## src/rtl/ysyx_22051013_div_issue.sv

```systemverilog
// ysyx_22051013_div_issue
// Requester-side controller for the 64-cycle iterative divider. Divide-by-zero
// and signed overflow are answered locally; every other op is sent to the
// divider with a single request pulse. Operands are held in registers until
// the divider strobes its result, and the W-adjusted result goes back to EXU.
module ysyx_22051013_div_issue #(
  parameter int DW = 64
) (
  input  logic          clk,
  input  logic          rst,
  input  logic          ex_div_en,
  input  logic [2:0]    ex_div_op,
  input  logic [DW-1:0] ex_src1,
  input  logic [DW-1:0] ex_src2,
  input  logic          flush,
  input  logic          div_ready,
  input  logic          div_out_valid,
  input  logic [DW-1:0] div_quotient,
  input  logic [DW-1:0] div_remainder,
  output logic          div_valid,
  output logic          div_flush,
  output logic          div_signed,
  output logic          div_w,
  output logic [DW-1:0] div_op1,
  output logic [DW-1:0] div_op2,
  output logic          ex_stall,
  output logic          res_valid,
  output logic [DW-1:0] res_data
);

  typedef enum logic [1:0] {
    IDLE  = 2'd0,
    ISSUE = 2'd1,
    WAIT  = 2'd2,
    RESP  = 2'd3
  } state_t;

  state_t        state_r;
  state_t        state_nxt_s;
  logic          signed_r;
  logic          rem_r;
  logic          w_r;
  logic [DW-1:0] src1_r;
  logic [DW-1:0] src2_r;
  logic [DW-1:0] res_r;

  logic          accept_s;
  logic          div0_s;
  logic          ovf_s;
  logic          special_s;
  logic [DW-1:0] bypass_raw_s;
  logic [DW-1:0] bypass_s;
  logic          load_res_s;
  logic [DW-1:0] res_nxt_s;

  // W results (including DIVUW/REMUW) are always sign-extended from bit 31.
  function automatic logic [DW-1:0] w_adjust(input logic is_w, input logic [DW-1:0] val);
    logic [DW-1:0] out;
    if (is_w) begin
      out = {{(DW-32){val[31]}}, val[31:0]};
    end else begin
      out = val;
    end
    return out;
  endfunction

  assign accept_s = (state_r == IDLE) & ex_div_en & ~flush;

  // Detect divide-by-zero / signed overflow on the incoming op and form its bypass result.
  always_comb begin
    div0_s       = 1'b0;
    ovf_s        = 1'b0;
    bypass_raw_s = {DW{1'b0}};
    if (ex_div_op[2]) begin
      div0_s = (ex_src2[31:0] == 32'h0000_0000);
      ovf_s  = ~ex_div_op[0] & (ex_src1[31:0] == 32'h8000_0000)
                             & (ex_src2[31:0] == 32'hFFFF_FFFF);
    end else begin
      div0_s = (ex_src2 == {DW{1'b0}});
      ovf_s  = ~ex_div_op[0] & (ex_src1 == {1'b1, {(DW-1){1'b0}}})
                             & (ex_src2 == {DW{1'b1}});
    end
    special_s = div0_s | ovf_s;
    if (ex_div_op[1]) begin
      bypass_raw_s = div0_s ? ex_src1 : {DW{1'b0}};
    end else begin
      bypass_raw_s = div0_s ? {DW{1'b1}} : ex_src1;
    end
    bypass_s = w_adjust(ex_div_op[2], bypass_raw_s);
  end

  // Next state and result-register load; flush overrides everything.
  always_comb begin
    state_nxt_s = state_r;
    load_res_s  = 1'b0;
    res_nxt_s   = res_r;
    if (flush) begin
      state_nxt_s = IDLE;
    end else begin
      case (state_r)
        IDLE: begin
          if (ex_div_en) begin
            if (special_s) begin
              state_nxt_s = RESP;
              load_res_s  = 1'b1;
              res_nxt_s   = bypass_s;
            end else begin
              state_nxt_s = ISSUE;
            end
          end else begin
            state_nxt_s = IDLE;
          end
        end
        ISSUE: begin
          if (div_ready) begin
            state_nxt_s = WAIT;
          end else begin
            state_nxt_s = ISSUE;
          end
        end
        WAIT: begin
          if (div_out_valid) begin
            state_nxt_s = RESP;
            load_res_s  = 1'b1;
            res_nxt_s   = w_adjust(w_r, rem_r ? div_remainder : div_quotient);
          end else begin
            state_nxt_s = WAIT;
          end
        end
        RESP:    state_nxt_s = IDLE;
        default: state_nxt_s = IDLE;
      endcase
    end
  end

  // State register.
  always_ff @(posedge clk or posedge rst) begin
    if (rst) begin
      state_r <= IDLE;
    end else begin
      state_r <= state_nxt_s;
    end
  end

  // Capture the op and operands when a request is accepted; they stay put until the next accept.
  always_ff @(posedge clk or posedge rst) begin
    if (rst) begin
      signed_r <= 1'b0;
      rem_r    <= 1'b0;
      w_r      <= 1'b0;
      src1_r   <= {DW{1'b0}};
      src2_r   <= {DW{1'b0}};
    end else if (accept_s) begin
      signed_r <= ~ex_div_op[0];
      rem_r    <= ex_div_op[1];
      w_r      <= ex_div_op[2];
      src1_r   <= ex_src1;
      src2_r   <= ex_src2;
    end
  end

  // Result register: loaded from the bypass path or the divider, held otherwise.
  always_ff @(posedge clk or posedge rst) begin
    if (rst) begin
      res_r <= {DW{1'b0}};
    end else if (load_res_s) begin
      res_r <= res_nxt_s;
    end
  end

  assign div_valid  = (state_r == ISSUE) & div_ready & ~flush;
  assign div_flush  = flush & ((state_r == ISSUE) | (state_r == WAIT));
  assign div_signed = signed_r;
  assign div_w      = w_r;
  assign div_op1    = src1_r;
  assign div_op2    = src2_r;
  assign ex_stall   = ~rst & (((state_r == IDLE) & ex_div_en & ~flush)
                            | (state_r == ISSUE) | (state_r == WAIT));
  assign res_valid  = (state_r == RESP) & ~flush;
  assign res_data   = res_r;

endmodule

```

## config.mk

```make
export PLATFORM = ihp-sg13g2
export DESIGN_NAME = ysyx_22051013_div_issue
export DESIGN_NICKNAME = d
export VERILOG_FILES = /design/src/rtl/ysyx_22051013_div_issue.sv
export SDC_FILE = /design/constraint.sdc
export NUM_CORES = 1
export LEC_CHECK = 0
export CAP_MARGIN = 10
export CORE_MARGIN = 22
export CORE_UTILIZATION = 56
export CTS_CLUSTER_DIAMETER = 200
export DETAILED_ROUTE_END_ITERATION = 8
export DONT_BUFFER_PORTS = 1
export HOLD_SLACK_MARGIN = 0.05
export MAX_ROUTING_LAYER = Metal4
export PLACE_DENSITY = 0.77
export SLEW_MARGIN = 20
export SYNTH_ARGS = -nofsm -noshare
export SYNTH_HDL_FRONTEND = slang
export SYNTH_SLANG_ARGS = --single-unit
```

## constraint.sdc

```tcl
create_clock -name clk -period 4.3 [get_ports clk]
set_input_delay 0.86 -clock clk [delete_from_list [all_inputs] [get_ports clk]]
set_output_delay 0.86 -clock clk [all_outputs]
set_load 0.05 [all_outputs]
```

======== Yosys cells after proc, flatten, opt, wreduce, memory -nomap -nowiden ========
Index checks and enable logic that the tools add are counted.
operators by class
  eq/ne operators ......................... 10
  mux-type cells .......................... 23
  bitwise logic cells ..................... 18
  reductions and logical operators ........ 5
operators by type and width
  cell                                                                   number
  64-bit 2-to-1 mux                                                      9
  64-bit equality test, second input constant                            2
  64-bit one-hot mux with 2 select lines                                 1
  32-bit equality test, second input constant                            2
  64-bit zero test                                                       1
  32-bit zero test                                                       1
  1-bit AND                                                              11
  2-bit 2-to-1 mux                                                       4
  2-bit one-hot mux with 4 select lines                                  1
  1-bit 2-to-1 mux                                                       7
  2-bit != test, second input constant                                   3
  6-bit AND reduction                                                    1
  2-bit equality test, second input constant                             2
  1-bit bitwise OR                                                       4
  1-bit NOT                                                              3
  2-bit by 1-bit equality test with 1-bit output, second input constant  1
  2-bit zero test                                                        1
  1-bit one-hot mux with 2 select lines                                  1
  2-bit nonzero test                                                     1
word-level totals
  flip-flop bits (word level) ............. 197
  output and inout port bits .............. 198
  logic and storage cells ................. 63

======== Longest topological paths before layout ========
Gate-level depths: netlist (run 1).
  depth in word-level cells ............... 10
  gate-level depth with buffers ........... 10
  gate-level depth less buffers ........... 7

======== Worst setup path after synthesis (run 1) ========
Ideal clock, no wire load.
  path type ............................... input to output
  start point ............................. input port ex_div_en
  end point ............................... output port ex_stall
  arrival time ............................ 1779 ps
  setup slack ............................. 1661 ps
  cell stages on the path ................. 6
  buffers on the path ..................... 3
  cells stage by stage .................... nor2b_1 -> nand2_1 -> buf_1 -> buf_1 -> buf_1 -> a21oi_1
between the ends
  longest elaborated chain between the ends .. 5
RTL lines
  what                            RTL line  source
  from (decl)                     11        input logic ex_div_en,
  1-bit AND (2 in series)         177       assign ex_stall = ~rst & (((state_r == IDLE) & ex_div_en & ~flush)
  1-bit bitwise OR (2 in series)  178       | (state_r == ISSUE) | (state_r == WAIT));
  1-bit AND                       177
  to (decl)                       26        output logic ex_stall,
Every way passes these cells.

======== Final worst setup path (run 1) ========
  start point ............................. input port ex_src1[52]
  end point ............................... register res_r[37] (netlist: res_data[37])
between the ends
  longest elaborated chain between the ends .. 10
RTL lines
  what                                    RTL line  source
  from (decl)                             13        input logic [DW-1:0] ex_src1,
  64-bit equality test *                  80        ovf_s = ~ex_div_op[0] & (ex_src1 == {1'b1, {(DW-1){1'b0}}})
  1-bit AND *                             80
  1-bit AND *                             81        & (ex_src2 == {DW{1'b1}});
  1-bit 2-to-1 mux *                      74        if (ex_div_op[2]) begin
  1-bit bitwise OR *                      83        special_s = div0_s | ovf_s;
  1-bit 2-to-1 mux                        103       if (special_s) begin
  1-bit 2-to-1 mux                        102       if (ex_div_en) begin
  1-bit one-hot mux with 2 select lines   100       case (state_r)
  1-bit 2-to-1 mux                        97        if (flush) begin
  6-bit AND reduction (no source line) *  n/a
  to (signal assigned)                    165       res_r <= {DW{1'b0}};
  to (signal assigned)                    167       res_r <= res_nxt_s;
  to (decl)                               45        logic [DW-1:0] res_r;
Mark *: on every way between the ends. The rest lies on a longest branch, timed or not.
A chain may end at the register's enable or synchronous reset.

==> run_results.csv, run 1 <==
group,metric,value,unit
status,outcome,"complete, but fails checks",
status,violations,"fanout limit",
logic_synthesis,ys_ff_latch,197,
placement,gp_congestion,0.849,
clocking,cts_buffer_depth,3,
power,ir_drop,7.66,mV
sta,grt_setup_unrepaired,"no",
global_route,grt_max_degree,17,
placement,hpwl,39.7,mm
power,p_int,4.79,mW
power,pwr-share-comb,10.3,%
sta,setup_ws,1730,ps
logic_synthesis,yosysTopAreaCell,"dfrbpq_1",
floorplan,ios,463,
flow_run,cap_viol_max_count,0,
sta,maxSlewHeadroom,69.2,%
logic_synthesis,synth_cell_types,33,
worst_setup_path,cp.required,4550,ps
power,p_sw_share,31.1,%
worst_setup_path,critPathCapture,"res_data[37]$_DFFE_PP0P_",
worst_setup_path,cp-startpoint,"ex_src1[52]",
clocking,clock_latency,370,ps
global_route,grt_pass1_vias,7446,
placement,portBuffers,0,
floorplan,fp.dieH,224,um
global_route,antenna_found_initial,0,
worst_setup_path,cp.arrival,2820,ps
clocking,cts_tree,"built",
min_path,min_path_cells,2,
finish,design_area,19600,um^2
route,drc_errors,0,
floorplan,fp-row-count,47,
worst_setup_path,r2r_start,"state_r[1]$_DFF_PP0_",
sta,final_hold_viol_count,0,
sta,finalCriticalPeriod,2570,ps
sta,fin_setup_tns,0,ps
sta,worstMarginPinSlew,772,ps
worst_setup_path,worstSetupStartpointType,"input pin",
finish,area_growth,7.76,%
logic_synthesis,avgSynthCellArea,21.0,um^2
global_route,grt_usage,16.7,%
worst_setup_path,worstSetupPathType,"input pin to register",
finish,stdcell_count,967,
logic_synthesis,synth_top_area_share,53.1,%
sta,final_max_slew_viol_count,0,
logic_synthesis,syn_inst,865,
finish,diodes,0,
route,metal4_wirelength,896,um
worst_setup_path,r2r-end,"div_op1[12]$_DFFE_PP0P_",
route,drt_iter0_drc,458,
floorplan,dieArea,50300,um^2
worst_setup_path,crit_path_end_kind,"register",
sta,drv_fanout,1,
min_path,hp-class,"register to register",
placement,dp.cells,913,
sta,setup_violations,0,
floorplan,taps,0,
route,ant_nets,0,
logic_synthesis,ys_warn_count,1,
sta,skew,7.22,ps
finish,drive_above_1_share,11.5,%
worst_setup_path,path_max_fanout,8,
placement,placed_cell_area,18100,um^2
clocking,ctsHoldBuffers,0,
route,drtPass1Iterations,5,
logic_synthesis,syn-num-nets,1130,
power,leakagePower,914,nW
route,routed_via_density,7.38,
power,power_frac_clock,23.8,%
route,routedWlPerCell,48.2,um
global_route,grt.overflow.total,0,
clocking,cts_sinks,197,
clocking,cts_buffers,49,
clocking,cts_resized,0,
clocking,htree_levels,5,
route,wl_metal2,23.2,mm
route,routed_wl,46.6,mm
sta,min_period_over_period,59.8,%
logic_synthesis,synth_area_leaders,"dfrbpq_1 (53%), mux2_1 (18%), o21ai_1 (3.6%)",
finish,nets,1229,
power,pwr-share-seq,65.8,%
global_route,grt_pass1_wl,65.7,mm
clocking,clkTransAtPathRegs,30,ps
floorplan,design.core.area,32000,um^2
power,power,6.95,mW
floorplan,die-width,224,um
sta,fmax,389,MHz
logic_synthesis,seq_area_frac_synth,53.1,%
worst_setup_path,reg2reg_slack,2390,ps
placement,dpl_worst_slack,1250,ps
power,p_switching,2.16,mW
route,via_count,7137,
clocking,cts_setup_buffers,0,
logic_synthesis,synthesis.area,18200,um^2
route,metal3_length,22.6,mm
power,p_per_area,355,nW/um^2
floorplan,initial_core_util,56.9,%
logic_synthesis,ys.flop_type,"dfrbpq_1",
worst_setup_path,rr_worst_depth,10,
clocking,cts-root-buf,"buf_8",
## power by group through the flow
stage | Sequential (mW) | Clock, mW | Combinational, mW
6_report | 4.58 | 1.66 | 0.719
5_1_grt | 4.64 | 1.74 | 0.792
4_1_cts | 4.60 | 1.66 | 0.717
3_5_place_dp | 4.61 | 0 | 0.714
3_3_place_gp | 4.61 | 0 | 0.695
2_1_floorplan | 4.39 | 0 | 0.630
## kinds of logic after synthesis
logic type / share of synthesized area [%]
xor+xnor: 0.0798
buf+inv: 6.36
mux: 19.6
simple gates: 12.2
flops: 53.1
compound gates: 8.74
## stage by stage
step           utilization [%]  hold slack, ps
2_1_floorplan                -             409
3_3_place_gp              56.5             403
3_5_place_dp              56.5             403
4_1_cts                   61.3             412
5_1_grt                   61.3             429
6_report                  61.3             410
## layout make-up
class	instances	area [um^2]
inverter	38	209
sequential	197	9650
fill	1532	12400
clock buffer	49	1500
multi-input combinational	564	7380
timing repair buffer	114	827
clock inverter	5	27.2
## critical path, cell delays in order
cell and delay, ps:
nor4_1 350, nand3_1 190, nor4_1 260, o21ai_1 140, a21oi_2 260, buf_1 270
buf_1 270, mux2_1 210
## flip-flops by register name, summed over array words and instances (netlist names)
name / count
div_op1: 64
div_op2: 64
div_signed: 1
div_w: 1
rem_r: 1
res_data: 64
state_r: 2
## placed cells by master (no fill, tap or decap), types with 31 or more instances in the layout
cell and instances:
inv_1 42, o21ai_1 72, a22oi_1 32, dfrbpq_1 197
nand2_1 45, nand2b_1 62, buf_8 33, nand2_2 31
buf_1 114, mux2_1 184
## worst min path at each step
stage,from,slack [ps],endpoint
6_report,state_r[0]$_DFF_PP0_,410,state_r[1]$_DFF_PP0_
3_3_place_gp,state_r[0]$_DFF_PP0_,400,state_r[1]$_DFF_PP0_
4_1_cts,state_r[0]$_DFF_PP0_,410,state_r[1]$_DFF_PP0_
3_5_place_dp,state_r[0]$_DFF_PP0_,400,state_r[1]$_DFF_PP0_
2_1_floorplan,div_op1[15]$_DFFE_PP0P_,410,div_op1[15]$_DFFE_PP0P_
5_1_grt,state_r[0]$_DFF_PP0_,430,state_r[1]$_DFF_PP0_
## cells in the mapped netlist, types with 5 or more instances
cell type and n:
buf_16 6, a22oi_1 32, nand2_2 31, a21oi_2 6, buf_8 11, mux2_2 11, a221oi_1 30, inv_1 38
mux2_1 184, buf_4 5, a21oi_1 6, nor4_2 10, nand2_1 45, buf_1 39, o21ai_1 72, nand4_1 18
nand2b_1 62, nor4_1 23, nor2_1 10, dfrbpq_1 197
## per-layer routing
layer   track usage (%)  share of wire (%)
Metal5                -                  0
Metal4                0                1.9
Metal3             20.3                 48
Metal2             28.6                 50
No activity file was read; power rests on OpenSTA's default activity.
==> inputs of run 2 (changes only) <==
- clock period: 4.3 -> 2.2 ns (I/O delays scaled with it)
==> run 2 against run 1 <==
Net effect: the flow still finishes with violations (fanout limit); via count up 2.0%; critical path depth down 1; final cell count up 1.4%; clock skew up 3.0 ps; core utilization up 1.1 points; clock-buffer cell count unchanged; clock power up 96%; non-clock buffer count up 14; cell area up 1.8%; flip-flop and latch count unchanged; combinational power up 100%; critical endpoint is now res_data[20]$_DFFE_PP0P_.
==> run_results.csv, run 2 (synthesized netlist as in run 1, its figures left out) <==
group,metric,value,unit
status,outcome,"complete, but fails checks",
status,violations,"fanout limit",
worst_setup_path,path_buf_inv,3,
worst_setup_path,cp.required,2440,ps
power,p_switching,4.26,mW
min_path,min_path_cells,1,
worst_setup_path,rr_worst_depth,7,
power,p_int,9.39,mW
flow_run,cap_viol_max_count,0,
worst_setup_path,path_max_fanout,8,
worst_setup_path,crit_slowest_cell,"nor3_1",
route,routed_via_density,7.42,
global_route,grt_pass1_vias,7367,
worst_setup_path,crit_path_cell_trace,"inv_1 -> nor2_1 -> buf_1 -> nor3_1 -> buf_1 -> a221oi_1 -> mux2_1",
sta,grt_setup_unrepaired,"no",
clocking,clock_latency,370,ps
power,pwr-share-seq,65.6,%
floorplan,taps,0,
global_route,grt_usage,16.9,%
finish,final_common_cell,"dfrbpq_1",
clocking,cts_setup_buffers,0,
floorplan,ios,463,
clocking,cts-root-buf,"buf_8",
sta,worstMarginPinSlew,591,ps
worst_setup_path,critical_path.max_stage_delay,500,ps
finish,post-route-util,62.4,%
sta,finalCriticalPeriod,1770,ps
route,via_count,7281,
global_route,use_metal2,28.8,%
worst_setup_path,crit_path_end_kind,"register",
floorplan,initial_core_util,56.9,%
clocking,clkTransAtPathRegs,30,ps
route,drc_errors,0,
clocking,cts_resized,0,
clocking,cts_tree,"built",
clocking,htree_levels,5,
global_route,grt_pass1_wl,66.4,mm
worst_setup_path,worstSetupStartpointType,"register",
route,routedWlPerCell,48.5,um
floorplan,dieArea,50300,um^2
global_route,antenna_found_initial,0,
placement,hpwl,40.6,mm
power,leakagePower,905,nW
power,ir_drop,11.6,mV
global_route,grt_max_degree,17,
floorplan,fp.dieH,224,um
clocking,cts_buffers,49,
worst_setup_path,cp_num_cells,7,
finish,design_area,20000,um^2
route,drt_iter0_drc,423,
sta,skew,10.2,ps
route,drtPass1Iterations,5,
finish,fill_cells,1502,
sta,maxSlewHeadroom,76.4,%
sta,final_hold_viol_count,0,
sta,fmax,565,MHz
global_route,busiest_layer,"Metal2",
sta,drv_fanout,1,
route,routed_wl,47.6,mm
sta,min_period_over_period,80.5,%
worst_setup_path,worstSetupPathType,"register to register",
power,power_frac_clock,23.9,%
route,ant_nets,0,
placement,portBuffers,0,
placement,gp_congestion,0.827,
sta,hold_slack,121,ps
finish,area_growth,9.72,%
power,p_per_area,684,nW/um^2
floorplan,fp-row-count,47,
worst_setup_path,critical_path.top_delay_family,"simple AND/OR/NAND/NOR gates",
clocking,cts_buffer_depth,3,
power,p_sw_share,31.2,%
clocking,cts_sinks,197,
floorplan,die-width,224,um
floorplan,design.core.area,32000,um^2
sta,final_max_slew_viol_count,0,
clocking,ctsHoldBuffers,0,
worst_setup_path,cpMostUsedCell,"buf_1",
worst_setup_path,cp.arrival,2010,ps
finish,drive_above_1_share,13.9,%
min_path,hp-class,"input pin to register",
power,pwr-share-comb,10.6,%
placement,placed_cell_area,18400,um^2
finish,final_cell_mix,"dfrbpq_1 (197), mux2_1 (184), buf_1 (103)",
finish,nets,1243,
global_route,metal4_usage,0.584,%
global_route,metal3_usage,20.4,%
global_route,grt.overflow.total,0,
finish,diodes,0,
sta,setup_violations,0,
sta,fin_setup_tns,0,ps
[run 2: cell count changes in the layout (fill, tap and decap cells not counted)]
cell	change
buf_1	-11
buf_16	+2
buf_2	+12
buf_4	+3
buf_8	+8
inv_2	-1
inv_4	+1
[run 2: per-layer routing]
| metal | wire (um) | up-vias |
|---|---|---|
| Metal1 | - | 3525 |
| Metal2 | 23400 | 3543 |
| Metal3 | 22700 | 213 |
| Metal4 | 1490 | 0 |
| Metal5 | 0 | - |
[run 2: per-stage QoR]
step                worst slack [ps]  total power [mW]  std cells
CTS                              441              13.7        981
detailed placement               206              10.4        927
floorplan                        401              9.79        865
finish                           429              13.7        981
global route                     333              14.1        981
global placement                 225              10.4        927
[run 2: layout make-up]
type / count / area [um^2] / share of cell area [%]
Clock inverter: 5 / 27.2 / 0.136
Inverter: 38 / 212 / 1.06
Sequential cell: 197 / 9650 / 48.4
Multi-Input combinational cell: 564 / 7380 / 37.0
Clock buffer: 49 / 1500 / 7.54
Timing Repair Buffer: 128 / 1180 / 5.91
[run 2: path summary, 6_finish.rpt]
| check | end | slack, ps | from |
|---|---|---|---|
| worst max-delay path | res_data[20]$_DFFE_PP0P_ | 430 | state_r[1]$_DFF_PP0_ |
| worst min-delay path | state_r[0]$_DFF_PP0_ | 120 | flush |
| worst max register to register | res_data[20]$_DFFE_PP0P_ | 430 | state_r[1]$_DFF_PP0_ |
| worst min register to register | state_r[1]$_DFF_PP0_ | 410 | state_r[0]$_DFF_PP0_ |
| max in group asynchronous | div_op2[55]$_DFFE_PP0P_ | 1250 | rst |
| min in group asynchronous | state_r[0]$_DFF_PP0_ | 290 | rst |
[run 2: worst register-to-register path, stage delays in order, from the launching register on]
cell and delay (ps):
dfrbpq_1 240, inv_1 110, nor2_1 130, buf_1 160
nor3_1 500, buf_1 270, a221oi_1 90, mux2_1 140
[run 2: power groups by stage]
stage	registers, mW	clock network, mW	logic, mW
after detailed placement	9.01	0	1.44
after floorplan	8.56	0	1.23
after global placement	9.01	0	1.39
after global routing	9.06	3.43	1.57
final	8.95	3.26	1.44
after CTS	8.98	3.28	1.43
==> inputs of run 3 (changes only) <==
- CORE_UTILIZATION: 56 -> 62
- PLACE_DENSITY: 0.77 -> 0.81
- clock period: 2.2 -> 1.84 ns (I/O delays scaled with it)
==> run 3 against run 2 <==
Net effect: the flow still finishes with violations (fanout limit); first-iteration DRC count up 19%; cell area up 0.88%; register-to-register slack worse by 190 ps; flip-flop and latch count unchanged; routed wire length up 3.9%; worst setup slack worse by 230 ps; sequential power up 20%; core utilization up 6.9 points; combinational power up 27%.
==> run_results.csv, run 3 (synthesized netlist as in run 1, its figures left out) <==
group,metric,value,unit
power,power,16.4,mW
sta,grt_setup_unrepaired,"no",
power,ir_drop,8.29,mV
sta,final_hold_viol_count,0,
finish,fill_cells,1178,
placement,dpl_worst_slack,-393,ps
clocking,clock_latency,370,ps
worst_setup_path,crit_slowest_cell,"and4_1",
floorplan,fp.dieH,215,um
floorplan,dieArea,46300,um^2
global_route,grt_pass1_vias,7897,
global_route,grt_pass1_wl,69.0,mm
clocking,cts_buffers,49,
route,drtPass1Iterations,5,
route,top_layer,"Metal4",
worst_setup_path,path_max_fanout,8,
global_route,grt_usage,19.2,%
min_path,min_path_cells,1,
placement,gp_congestion,0.841,
clocking,cts_buffer_depth,3,
finish,diodes,0,
global_route,grt_max_degree,17,
sta,maxSlewHeadroom,80.7,%
status,outcome,"complete, but fails checks",
finish,drive_above_1_share,14.5,%
finish,regArea,9650,um^2
worst_setup_path,cp.required,2090,ps
sta,finalCriticalPeriod,1640,ps
route,via_count,7565,
sta,min_period_over_period,89.0,%
global_route,antenna_found_initial,0,
sta,fin_setup_tns,0,ps
sta,setup_violations,0,
route,wl_metal2,24.9,mm
finish,area_growth,10.7,%
route,metal3_length,22.6,mm
worst_setup_path,critical_path.max_stage_delay,220,ps
clocking,cts_setup_buffers,0,
worst_setup_path,worstSetupPathType,"input pin to register",
placement,portBuffers,0,
sta,setup_ws,203,ps
clocking,cts-root-buf,"buf_8",
clocking,cts_tree,"built",
floorplan,design.core.area,29100,um^2
sta,final_max_slew_viol_count,0,
route,drc_errors,0,
sta,skew,7.80,ps
power,p_per_area,815,nW/um^2
sta,worstMarginPinSlew,484,ps
clocking,clkTransAtPathRegs,30,ps
flow_run,cap_viol_max_count,0,
sta,drv_fanout,1,
placement,hpwl,41.2,mm
worst_setup_path,cp.arrival,1890,ps
global_route,grt.overflow.total,0,
route,routed_wl,49.5,mm
worst_setup_path,rr_worst_depth,7,
clocking,htree_levels,5,
route,ant_nets,0,
floorplan,die-width,215,um
status,violations,"fanout limit",
clocking,cts_sinks,197,
finish,multi_input_area,7390,um^2
route,metal4_wirelength,1.89,mm
sta,fmax,611,MHz
worst_setup_path,worstSetupStartpointType,"input pin",
worst_setup_path,crit_path_end_kind,"register",
route,routedWlPerCell,49.4,um
route,routed_via_density,7.56,
finish,stdcell_count,1001,
floorplan,fp-row-count,45,
worst_setup_path,crit_path_cell_trace,"and4_1 -> nand3_1 -> nor4_1 -> buf_2 -> o21ai_1 -> a21oi_2 -> buf_8 -> buf_8 -> buf_2 -> mux2_1",
placement,dp.cells,946,
floorplan,ios,463,
finish,final_common_cell,"dfrbpq_1",
min_path,hp-class,"input pin to register",
finish,final_cell_mix,"dfrbpq_1 (197), mux2_1 (184), buf_1 (114)",
floorplan,taps,0,
power,leakagePower,727,nW
floorplan,initial_core_util,62.6,%
route,drt_iter0_drc,503,
worst_setup_path,reg2reg_slack,240,ps
finish,nets,1263,
run 3: changes by cell type in the layout (fill, tap and decap cells not counted):
cell / before / now
nor4_2: 10 / 11
buf_4: 3 / 13
buf_16: 18 / 16
buf_1: 103 / 114
nor4_1: 23 / 22
buf_8: 41 / 42
buf_2: 12 / 11
dlygate4sd3_1: 0 / 1
run 3: timing repair:
item | CTS | global route
hold buffers | 1 | 0
gates resized for setup | 1 | 1
cloned | 0 | 0
endpoints found under the setup margin | 8 | 8
hold endpoints to repair | 1 | 0
run 3: area by class of cell:
class / instances / share of cell area [%]
clock buffer: 49 / 7.47
inverter: 38 / 1.05
timing repair buffer: 148 / 6.68
multi-input combinational: 564 / 36.7
clock inverter: 5 / 0.135
sequential: 197 / 47.9
run 3: critical path: cells and delay by family:
family | cells | cell delay [ps]
buf+inv | 4 | 460
compound gates | 2 | 220
mux | 1 | 190
simple gates | 3 | 640
run 3: final timing paths:
kind,start,to
worst max-delay path,ex_src2[45],res_data[56]$_DFFE_PP0P_
worst min-delay path,ex_div_op[0],div_signed$_DFFE_PP0P_
worst max register to register,state_r[1]$_DFF_PP0_,div_op1[51]$_DFFE_PP0P_
worst min register to register,state_r[0]$_DFF_PP0_,state_r[1]$_DFF_PP0_
max in group asynchronous,rst,div_op2[0]$_DFFE_PP0P_
min in group asynchronous,rst,div_op2[47]$_DFFE_PP0P_
run 3: metal layers:
| layer | GRT usage [%] | vias to the layer above |
|---|---|---|
| Metal4 | 0.575 | 0 |
| Metal2 | 34.2 | 3767 |
| Metal1 | - | 3551 |
| Metal3 | 22.0 | 247 |
| Metal5 | - | - |
run 3: report_power, final:
group / internal (mW) / switching [mW]
registers: 7.61 / 3.07
logic: 1.04 / 0.785
clock network: 2.59 / 1.31
total: 11.2 / 5.17
run 3: metrics by stage:
step	hold WS, ps	instance area (um^2)	utilization [%]
3_5_place_dp	396	18600	63.9
2_1_floorplan	409	18200	-
3_3_place_gp	380	18600	63.8
6_report	85.4	20100	69.3
5_1_grt	55.3	20100	69.3
4_1_cts	50.7	20100	69.2
